<file path="src/rtl/sram_load_seq.sv">
// Byte-stream to SRAM write sequencer: packs bytes LSB-first into LOAD_SIZE-bit words.
// Optional checksum output enabled by defining SRAM_LOAD_CHECKSUM_EN.
module sram_load_seq #(
    parameter int LOAD_SIZE     = 16,
    parameter int MAX_LOCATIONS = 1024
) (
    input  logic                 pulse,
    input  logic                 rst_n,
    input  logic                 start,
    input  logic [LOAD_SIZE-1:0] base_addr,
    input  logic [LOAD_SIZE-1:0] word_count,
    input  logic [7:0]           byte_in,
    input  logic                 byte_valid,
    output logic                 byte_ready,
    output logic [LOAD_SIZE-1:0] addr_out,
    output logic [LOAD_SIZE-1:0] data_out,
    output logic                 wr_en,
    output logic                 busy,
    output logic                 done,
`ifdef SRAM_LOAD_CHECKSUM_EN
    output logic [7:0]           checksum,
`endif
    output logic                 err
);

    localparam int BYTES = LOAD_SIZE / 8;
    localparam int IDXW  = (BYTES > 1) ? $clog2(BYTES) : 1;
    localparam logic [LOAD_SIZE:0] LIMIT = (LOAD_SIZE + 1)'(MAX_LOCATIONS);

    typedef enum logic [1:0] {IDLE, RECV, WRITE, DONE} state_t;

    state_t               state_q;
    logic [IDXW-1:0]      idx_q;
    logic [LOAD_SIZE-1:0] word_q;
    logic [LOAD_SIZE-1:0] cur_addr_q;
    logic [LOAD_SIZE-1:0] remain_q;
    logic                 byte_ready_q;
    logic [LOAD_SIZE-1:0] addr_q;
    logic [LOAD_SIZE-1:0] data_q;
    logic                 wr_en_q;
    logic                 busy_q;
    logic                 done_q;
    logic                 err_q;
`ifdef SRAM_LOAD_CHECKSUM_EN
    logic [7:0]           csum_q;
`endif

    logic [LOAD_SIZE:0]   sum_d;
    logic                 range_err_d;
    logic [LOAD_SIZE-1:0] word_d;
    logic                 hs_d;
    logic                 last_byte_d;

    always_comb begin
        sum_d       = {1'b0, base_addr} + {1'b0, word_count};
        range_err_d = (sum_d > LIMIT);
        hs_d        = byte_valid && byte_ready_q;
        last_byte_d = (idx_q == IDXW'(BYTES - 1));
        word_d      = word_q;
        word_d[8*idx_q +: 8] = byte_in;
    end

    always_ff @(posedge pulse or negedge rst_n) begin
        if (!rst_n) begin
            state_q      <= IDLE;
            idx_q        <= '0;
            word_q       <= '0;
            cur_addr_q   <= '0;
            remain_q     <= '0;
            byte_ready_q <= 1'b0;
            addr_q       <= '0;
            data_q       <= '0;
            wr_en_q      <= 1'b0;
            busy_q       <= 1'b0;
            done_q       <= 1'b0;
            err_q        <= 1'b0;
`ifdef SRAM_LOAD_CHECKSUM_EN
            csum_q       <= '0;
`endif
        end else begin
            case (state_q)
                IDLE: begin
                    if (start) begin
                        cur_addr_q <= base_addr;
                        remain_q   <= word_count;
                        idx_q      <= '0;
                        word_q     <= '0;
                        busy_q     <= 1'b1;
`ifdef SRAM_LOAD_CHECKSUM_EN
                        csum_q     <= '0;
`endif
                        if (word_count == '0) begin
                            err_q   <= 1'b0;
                            done_q  <= 1'b1;
                            state_q <= DONE;
                        end else if (range_err_d) begin
                            err_q   <= 1'b1;
                            done_q  <= 1'b1;
                            state_q <= DONE;
                        end else begin
                            err_q        <= 1'b0;
                            byte_ready_q <= 1'b1;
                            state_q      <= RECV;
                        end
                    end
                end
                RECV: begin
                    if (hs_d) begin
`ifdef SRAM_LOAD_CHECKSUM_EN
                        csum_q <= csum_q ^ byte_in;
`endif
                        if (last_byte_d) begin
                            // Write strobe is registered, so it lands the cycle after the last byte.
                            idx_q        <= '0;
                            data_q       <= word_d;
                            addr_q       <= cur_addr_q;
                            wr_en_q      <= 1'b1;
                            byte_ready_q <= 1'b0;
                            state_q      <= WRITE;
                        end else begin
                            word_q <= word_d;
                            idx_q  <= idx_q + 1'b1;
                        end
                    end
                end
                WRITE: begin
                    wr_en_q    <= 1'b0;
                    cur_addr_q <= cur_addr_q + 1'b1;
                    remain_q   <= remain_q - 1'b1;
                    if (remain_q == LOAD_SIZE'(1)) begin
                        done_q  <= 1'b1;
                        state_q <= DONE;
                    end else begin
                        byte_ready_q <= 1'b1;
                        state_q      <= RECV;
                    end
                end
                DONE: begin
                    done_q  <= 1'b0;
                    busy_q  <= 1'b0;
                    state_q <= IDLE;
                end
                default: state_q <= IDLE;
            endcase
        end
    end

    assign byte_ready = byte_ready_q;
    assign addr_out   = addr_q;
    assign data_out   = data_q;
    assign wr_en      = wr_en_q;
    assign busy       = busy_q;
    assign done       = done_q;
    assign err        = err_q;
`ifdef SRAM_LOAD_CHECKSUM_EN
    assign checksum   = csum_q;
`endif

endmodule

</file>
<file path="config.mk">
export PLATFORM = ihp-sg13g2
export DESIGN_NAME = sram_load_seq
export DESIGN_NICKNAME = d
export VERILOG_FILES = /design/src/rtl/sram_load_seq.sv
export SDC_FILE = /design/constraint.sdc
export NUM_CORES = 1
export LEC_CHECK = 0
export BUFFER_PORTS_ARGS = -buffer_cell sg13g2_buf_2
export CAP_MARGIN = 40
export CORE_MARGIN = 30
export CORE_UTILIZATION = 59
export CTS_CLUSTER_DIAMETER = 200
export DETAILED_ROUTE_END_ITERATION = 10
export PLACE_DENSITY = 0.84
export SETUP_SLACK_MARGIN = 0.4
export SLEW_MARGIN = 5
export SYNTH_ARGS = -nofsm -noshare
export SYNTH_HDL_FRONTEND = slang
export SYNTH_SLANG_ARGS = --single-unit
</file>
<file path="constraint.sdc">
create_clock -name pulse -period 4 [get_ports pulse]
set_input_delay 0.2 -clock pulse [delete_from_list [all_inputs] [get_ports pulse]]
set_output_delay 0.2 -clock pulse [all_outputs]
set_load 0.03 [all_outputs]
</file>
# Yosys cells after proc, flatten, opt, wreduce, memory -nomap -nowiden
# Index checks and enable logic that the tools add are counted.
# totals
out_inout_bits	37
ff_bits	88
inputBits	44
word_cells	91
# classes
order_cmp	1
add_sub_neg	5
n_mux	39
eq_ne	13
reduce_logical	19
shifts	2
# op_table
op	n
16-bit case mux with 2 select lines	3
16-bit two-way mux	5
4-bit negation with 34-bit output	1
8-bit by 34-bit variable shift with 16-bit output, first input constant	1
8-bit by 34-bit indexed part select with 16-bit output	1
1-bit two-way mux	18
16-bit by 16-bit adder with 17-bit output	1
17-bit by 11-bit greater-than comparator with 1-bit output, second input constant	1
16-bit by 1-bit adder with 16-bit output, second input constant	1
16-bit bitwise mux	1
16-bit by 1-bit equality test with 1-bit output, second input constant	1
16-bit zero test	1
2-bit != test, second input constant	8
16-bit by 1-bit subtractor with 16-bit output, second input constant	1
2-bit two-way mux	6
3-bit AND reduction	4
2-bit case mux with 4 select lines	1
4-bit AND reduction	2
2-bit nonzero test	4
7-bit AND reduction	1
1-bit case mux with 2 select lines	3
1-bit case mux with 3 select lines	2
2-bit AND reduction	3
3-bit nonzero test	2
6 further kinds	7

# Logic depth before layout (Yosys ltp)
# Gate-level depths: netlist (run 1).
# depth
word_depth	6
mapped_depth	12
mapped_depth_nobuf	10

# Worst setup path after synthesis (run 1)
# Ideal clock, no wire load.
# synth_path
path_type	input port to flip-flop
from	in word_count[0]
to	reg byte_ready_q (netlist: byte_ready)
slack_ns	2.167
n_path_buf	1
setup_ns	0.138
arrival_time_ns	1.695
stages	11
t_required_ns	3.862
cell_sequence	buf_8 nand3_1 a221oi_1 nor3_1 a221oi_1 nand2_2 a221oi_1 mux2_1 nand4_1 or3_1 a221oi_1
# synth_via
elab_chain_cells	4
word_cells_on_any_way	6
classes_between	add/sub (1); order compare (1); eq/ne (2); reduce/logical (2)
# synth_rtl
item	line_no	source
start: declaration	11	input logic [LOAD_SIZE-1:0] word_count,
16-bit by 16-bit adder with 17-bit output	55	sum_d = {1'b0, base_addr} + {1'b0, word_count};
17-bit by 11-bit greater-than comparator with 1-bit output	56	range_err_d = (sum_d > LIMIT);
2-bit != test (no line)	-	
7-bit AND reduction (no line) (*)	-	
end signal: assignment	70	byte_ready_q <= 1'b0;
end signal: assignment	102	byte_ready_q <= 1'b1;
end signal: assignment	118	byte_ready_q <= 1'b0;
end: declaration	37	logic byte_ready_q;
# Mark *: on every way between the ends. The rest lies on a longest branch, timed or not.
# A chain may end at the register's enable or synchronous reset.

# Worst setup path after layout (run 1)
# layout_path
from	reg remain_q[3]
to	reg remain_q[14]
# layout_via
elab_chain_cells	2
# layout_rtl
item	line_no	source
start: declaration	36	logic [LOAD_SIZE-1:0] remain_q;
start signal: assignment	85	remain_q <= word_count;
start signal: assignment	129	remain_q <= remain_q - 1'b1;
16-bit by 1-bit subtractor with 16-bit output	129	
16-bit case mux with 2 select lines	81	case (state_q)
# Every way passes these cells.

==> results of run 1 <==
## registers in the layout, summed over array words and instances (netlist names)
signal      count
busy            1
addr_out       16
state_q         2
cur_addr_q     16
data_out       16
word_q          8
done            1
byte_ready      1
wr_en           1
idx_q           1
err             1
remain_q       16
## cells in the mapped netlist
cell type	n	area (sq um)
or2_1	8	72.6
xor2_1	7	102
nand2_2	1	10.9
nor2b_1	4	36.3
nor3_1	27	245
o21ai_1	67	608
nand2b_1	12	109
a21oi_2	1	14.5
nand2_1	44	319
nor2_1	46	334
buf_1	45	327
or3_1	3	38.1
a22oi_1	25	271
and2_1	14	127
and4_1	2	29.0
nand4_1	3	32.7
mux2_1	39	708
and3_1	6	76.2
a221oi_1	15	218
inv_1	36	196
nor4_1	10	109
dfrbpq_1	80	3920
a21oi_1	42	381
buf_8	1	23.6
xnor2_1	10	145
nand3_1	25	227
a21o_1	12	152
or4_1	3	43.5
## stage by stage
step           cells  power [uW]  instance area, sq um  worst slack [ns]
4_1_cts          684        3200                  9970              2.09
2_1_floorplan    588        2340                  8870              2.17
5_1_grt          684        3350                  9970              1.90
3_5_place_dp     667        2700                  9580              1.89
3_3_place_gp     667        2650                  9580              1.99
6_report         684        3190                  9970              2.04
## layer usage
metal | wire [microns] | GRT usage [%] | part of all wire, % | up-vias
Metal2 | 10200 | 20.5 | 52 | 2193
Metal5 | 41 | 0 | 0.21 | -
Metal1 | - | - | - | 2335
Metal3 | 8300 | 11.6 | 42 | 218
Metal4 | 1110 | 0.119 | 5.7 | 8
## cell usage in the layout, fill, tap and decap left out, types with 8 or more instances in the layout
| cell | count |
|---|---|
| mux2_1 | 39 |
| a22oi_1 | 25 |
| inv_1 | 36 |
| xnor2_1 | 10 |
| a21o_1 | 12 |
| buf_2 | 80 |
| nand2b_1 | 12 |
| a21oi_1 | 42 |
| nand2_1 | 44 |
| and2_1 | 14 |
| dfrbpq_1 | 80 |
| a221oi_1 | 15 |
| or2_1 | 8 |
| buf_1 | 45 |
| o21ai_1 | 67 |
| nor3_1 | 27 |
| nor4_1 | 10 |
| nand3_1 | 25 |
| nor2_1 | 46 |
| buf_8 | 16 |
## cell families after synthesis
kind of cell / share of synthesized area, %
AOI/OAI and AO/OA: 18.5
buffers and inverters: 6.15
DFF: 44.2
xor gates and xnor gates: 2.78
muxes: 7.97
and+or+nand+nor: 20.4
## power groups by stage
stage | clock [uW] | combinational [uW] | sequential, uW
after CTS | 502 | 980 | 1720
final | 496 | 976 | 1720
after global routing | 530 | 1070 | 1750
after global placement | 0 | 941 | 1710
after detailed placement | 0 | 972 | 1730
after floorplan | 0 | 529 | 1820
## worst min-delay path: stages
cell,delay (ns)
buf_2,0.06
a22oi_1,0.06
inv_1,0.03
## worst paths after layout
path,startpoint,end,slack [ns],cells after the start
setup / recovery,remain_q[3]$_DFFE_PN0P_,remain_q[14]$_DFFE_PN0P_,2.04,10
hold / removal,byte_in[1],word_q[1]$_DFFE_PN0P_,0.06,3
setup reg to reg,remain_q[3]$_DFFE_PN0P_,remain_q[14]$_DFFE_PN0P_,2.04,10
hold reg to reg,err$_DFFE_PN0P_,err$_DFFE_PN0P_,0.29,2
max in group asynchronous,rst_n,wr_en$_DFFE_PN0P_,3.12,4
min in group asynchronous,rst_n,cur_addr_q[3]$_DFFE_PN0P_,0.07,1
## cell type report
cell class	instances	area (sq um)	area share, %
Inverter	36	196	1.97
Clock buffer	17	392	3.93
Timing Repair Buffer	125	1050	10.6
Sequential cell	80	3920	39.3
Multi-Input combinational cell	426	4410	44.2
==> metrics.csv, run 1 <==
stage;metric;value;unit
pwr;internal_power;2230;uW
critical_path;arrival;2.16;ns
drt;drt_wl_total;19600;microns
critical_path;critical_path_class;flop to flop;
timing;rsz0062_at_grt;no;
status;status;finished with violations;
pwr;p_seq_share;53.8;%
synthesis;syn_area_per_cell;15.1;sq um
die;core.rowCount;32;
timing;hold_violations;0;
clocking;cts_max_level;4;
final_layout;fin_util;67.3;%
timing;worst_pin_slew;0.570;ns
global_route;overflow;0;
critical_path;critPathTopFamily;simple AND/OR/NAND/NOR gates;
global_route;antenna_found_initial;0;
drt;drt_iter0_markers;346;
clocking;cts_buffer_depth;2;
drt;drc;0;
clocking;cts_resized;0;
clocking;cts_setup_buffers;0;
timing;hold_ws;0.0577;ns
die;dieArea;33400;sq um
critical_path;cp_num_buf_inv;0;
synthesis;synth-seq-area-share;44.2;%
timing;fmax;511;MHz
final_layout;drive_gt1_share;14.5;%
timing;period_minus_slack;1.96;ns
pwr;irDropWorstVdd;4490;uV
final_layout;n_fill_cell;683;
flow_run;drv_cap;0;
synthesis;syn_area;8870;sq um
critical_path;slowest_stage;nor4_1;
timing;finalSetupViolations;0;
synthesis;ys_ff_latch;80;
timing;clock-skew-final;0.00445;ns
die;die_y;183;microns
place;dp_hpwl;15600;microns
critical_path;critPathMaxFanout;5;
timing;final_max_slew_viol_count;0;
pwr;p_sw;957;uW
final_layout;num_antenna_cells;0;
pwr;combPwrFrac;30.6;%
pwr;power_density;320;nW/um^2
synthesis;syn-instance-count;588;
die;dieWidth;183;microns
pwr;switching_share;30.0;%
synthesis;synth_fp_nets;632;
timing;finalCritPeriodShare;48.9;%
die;taps;0;
clocking;cts_root_buffer;buf_4;
global_route;track_usage;7.82;%
critical_path;worst_setup_path_start_kind;flop;
drt;antenna_left;0;
min_path;hp-class;input pin to flop;
global_route;grt_pass1_vias;4559;
timing;drv_fanout;1;
synthesis;synth_cell_types;28;
final_layout;nNetsFinal;730;
pwr;clkPwrFrac;15.5;%
timing;slew-limit-headroom;77.3;%
place;gp_congestion;0.528;
drt;vias_per_cell;6.95;
die;start_util;59.9;%
clocking;tritoncts;done;
pwr;p_leak;0.371;uW
critical_path;path_cells;nor4_1, and3_1, nand2_1, nor2_1, nand2_1, or4_1, nor2_1, a21oi_1, and2_1, o21ai_1;
clocking;numCtsBuffers;17;
place;io_buffers;80;
critical_path;cp.required;4.20;ns
synthesis;ys.warnings.count;1;
clocking;clkSinkCount;80;
clocking;insertion_delay;0.33;ns
final_layout;syn2layout_area_growth;12.3;%
drt;drt-pass1-iter-count;5;
drt;dr_total_vias;4754;
critical_path;setup.worst_path.end_class;flop;
status;violations;max-fanout violations;
clocking;cts.clk_slew.worst_paths;0.03;ns
critical_path;critPathMaxStageDelay;0.29;ns
clocking;hold_buffers;0;
die;core;14800;sq um
drt;wire_per_inst;28.7;microns
global_route;grt_max_degree;17;
timing;final.setup.tns;0;ns
die;io_pins;81;
global_route;grt_pass1_wl;30500;microns
Note: power is estimated with default switching activity, not from simulation.
==> inputs of run 2 (changes only) <==
Settings changed: CORE_UTILIZATION 59 to 52, PLACE_DENSITY 0.84 to 0.78.
Clock period 4 ns to 1.6 ns, I/O delays scaled along.
==> run 2 against run 1 <==
The flow finishes with violations (max-fanout violations, negative setup slack). Clock skew about the same. Flip-flop and latch count did not move. Via count rose by 11%. Sequential power increased to 2.5 times the previous value. Register-to-register slack lost 1.9 ns. Sequential share of layout area decreased by 5.1 points. First-iteration DRC count rose by 14%. Largest cell class unchanged.
==> metrics.csv, run 2 (synthesis results as in run 1) <==
stage;metric;value;unit;change
flow_run;drv_cap;0;;unchanged
clocking;insertion_delay;0.33;ns;about the same
final_layout;syn2layout_area_growth;29.5;%;
clocking;numCtsBuffers;17;;unchanged
critical_path;cp_num_buf_inv;4;;+4
drt;drc;0;;unchanged
pwr;irDropWorstVdd;12300;uV;+170%
global_route;track_usage;7.97;%;+0.15 points
critical_path;slowest_stage;a221oi_1;;
final_layout;final_area;11500;sq um;+15%
critical_path;critical_path_class;input pin to flop;;
critical_path;cp.required;1.81;ns;-2.39 ns
timing;finalSetupViolations;2;;+2
global_route;grt_max_degree;17;;unchanged
place;post_dp_cell_area;10200;sq um;+6.8%
pwr;p_leak;0.403;uW;+8.7%
final_layout;fin_util;68.7;%;+1.4 points
global_route;antenna_found_initial;0;;unchanged
global_route;grt_pass1_wl;33800;microns;+11%
timing;rsz0062_at_grt;yes;;
final_layout;layout_commonest_cell;buf_1;;
min_path;hold_depth;3;;unchanged
timing;final.setup.tns;-0.133;ns;-0.133 ns
timing;finalCritPeriodShare;105;%;
clocking;cts.clk_slew.worst_paths;0.03;ns;about the same
timing;final_max_slew_viol_count;0;;unchanged
timing;worst_pin_slew;0.345;ns;-0.225 ns
critical_path;crit_cells;14;;+4
final_layout;num_antenna_cells;0;;unchanged
die;dieArea;36300;sq um;+8.9%
timing;drv_fanout;1;;unchanged
critical_path;crit_path_frequent_cell;o21ai_1;;
clocking;tritoncts;done;;
drt;drt-pass1-iter-count;5;;unchanged
clocking;clkSinkCount;80;;unchanged
critical_path;critPathMaxStageDelay;0.29;ns;about the same
place;io_buffers;80;;unchanged
place;dp_hpwl;16800;microns;+7.5%
critical_path;path_cells;buf_16, nand3_1, a221oi_1, buf_1, nor4_2, o21ai_1, a21oi_2, a221oi_1, mux2_1, nand4_1, buf_2, buf_1, o21ai_1, o21ai_1;;
timing;slew-limit-headroom;86.2;%;+9.0 points
die;core.rowCount;34;;+6.3%
critical_path;setup.worst_path.end_class;flop;;
status;status;finished with violations;;
timing;period_minus_slack;1.68;ns;
critical_path;arrival;1.89;ns;-0.27 ns
global_route;overflow;0;;unchanged
critical_path;reg2regPathDepth;10;;unchanged
min_path;hp-class;input pin to flop;;
drt;drt_wl_total;22100;microns;+13%
drt;dr_total_vias;5290;;+11%
die;io_pins;81;;unchanged
die;dieWidth;191;microns;+4.4%
place;gp_congestion;0.520;;-1.6%
die;die_y;191;microns;+4.4%
timing;fmax;595;MHz;
drt;wire_per_inst;26.5;microns;-7.6%
die;core;16700;sq um;+13%
timing;finalWorstSetupSlack;-0.0805;ns;-2.12 ns
timing;hold_violations;0;;unchanged
clocking;cts_buffer_depth;2;;unchanged
final_layout;final_cell_mix;buf_1 (159), buf_2 (96), dfrbpq_1 (71);;
critical_path;critPathMaxFanout;3;;-2
drt;antenna_left;0;;unchanged
timing;clock-skew-final;0.00432;ns;-0.000125 ns
drt;vias_per_cell;6.34;;-8.7%
global_route;grt_pass1_vias;5120;;+12%
critical_path;critPathTopFamily;compound AO/OA/AOI/OAI gates;;
place;pre_cts_ws;-0.415;ns;-2.31 ns
critical_path;worst_setup_path_start_kind;input pin;;
final_layout;nNetsFinal;865;;+18%
drt;drt_iter0_markers;393;;+14%
clocking;cts_max_level;4;;unchanged
final_layout;drive_gt1_share;19.5;%;+5.1 points
clocking;cts_root_buffer;buf_4;;
die;start_util;53.1;%;-6.9 points
pwr;power_density;738;nW/um^2;+130%
die;taps;0;;unchanged
status;violations;max-fanout violations, negative setup slack;;
-- run 2: report_power, final --
group          internal, uW  switching, uW
registers              3900            406
logic                  1140           1640
clock network           859            545
total                  5900           2590
-- run 2: path summary, 6_finish.rpt --
kind / end / slack, ns / from
min in group asynchronous: cur_addr_q[1]$_DFFE_PN0P_ / 0.34 / rst_n
hold / removal: cur_addr_q[12]$_DFFE_PN0P_ / 0.01 / base_addr[12]
max in group asynchronous: word_q[1]$_DFFE_PN0P_ / 0.70 / rst_n
hold reg to reg: cur_addr_q[14]$_DFFE_PN0P_ / 0.30 / cur_addr_q[14]$_DFFE_PN0P_
setup reg to reg: cur_addr_q[15]$_DFFE_PN0P_ / 0.11 / cur_addr_q[5]$_DFFE_PN0P_
setup / recovery: err$_DFFE_PN0P_ / -0.08 / base_addr[0]
-- run 2: layer usage --
metal,vias to the layer above,wire length [microns],part of all wire (%),GRT usage (%)
Metal1,2624,-,-,-
Metal2,2416,11400,52,20.4
Metal3,250,9330,42,12.1
Metal4,0,1350,6.1,0.257
Metal5,-,0,0,0
-- run 2: cell type report --
class                   instances  area, sq um
inverters                      36          203
repair buffers                260         2310
multi-input cells             426         4540
clock buffers                  32          501
flip-flops and latches         80         3940
fillers                       801         5230
-- run 2: tightest hold or removal path: stages --
cell and delay [ns]:
buf_2 0.09, o21ai_1 0.10, a21oi_1 0.04
-- run 2: what timing repair did --
item                                    in CTS  in global routing
endpoints found under the setup margin      59                 62
hold buffers                                11                  0
hold endpoints to repair                    19                  0
pin swaps                                   28                 22
gates resized for setup                     28                 27
gates cloned                                 0                  0
setup buffers                               22                 22
-- run 2: through the flow --
stage / total power, uW / std cells / hold WS (ns)
after CTS: 8370 / 812 / 0.00444
after detailed placement: 6880 / 747 / 0.268
after floorplan: 5910 / 588 / 0.177
after global placement: 6770 / 747 / 0.273
final: 8490 / 834 / 0.0119
after global routing: 8920 / 834 / 0.00329
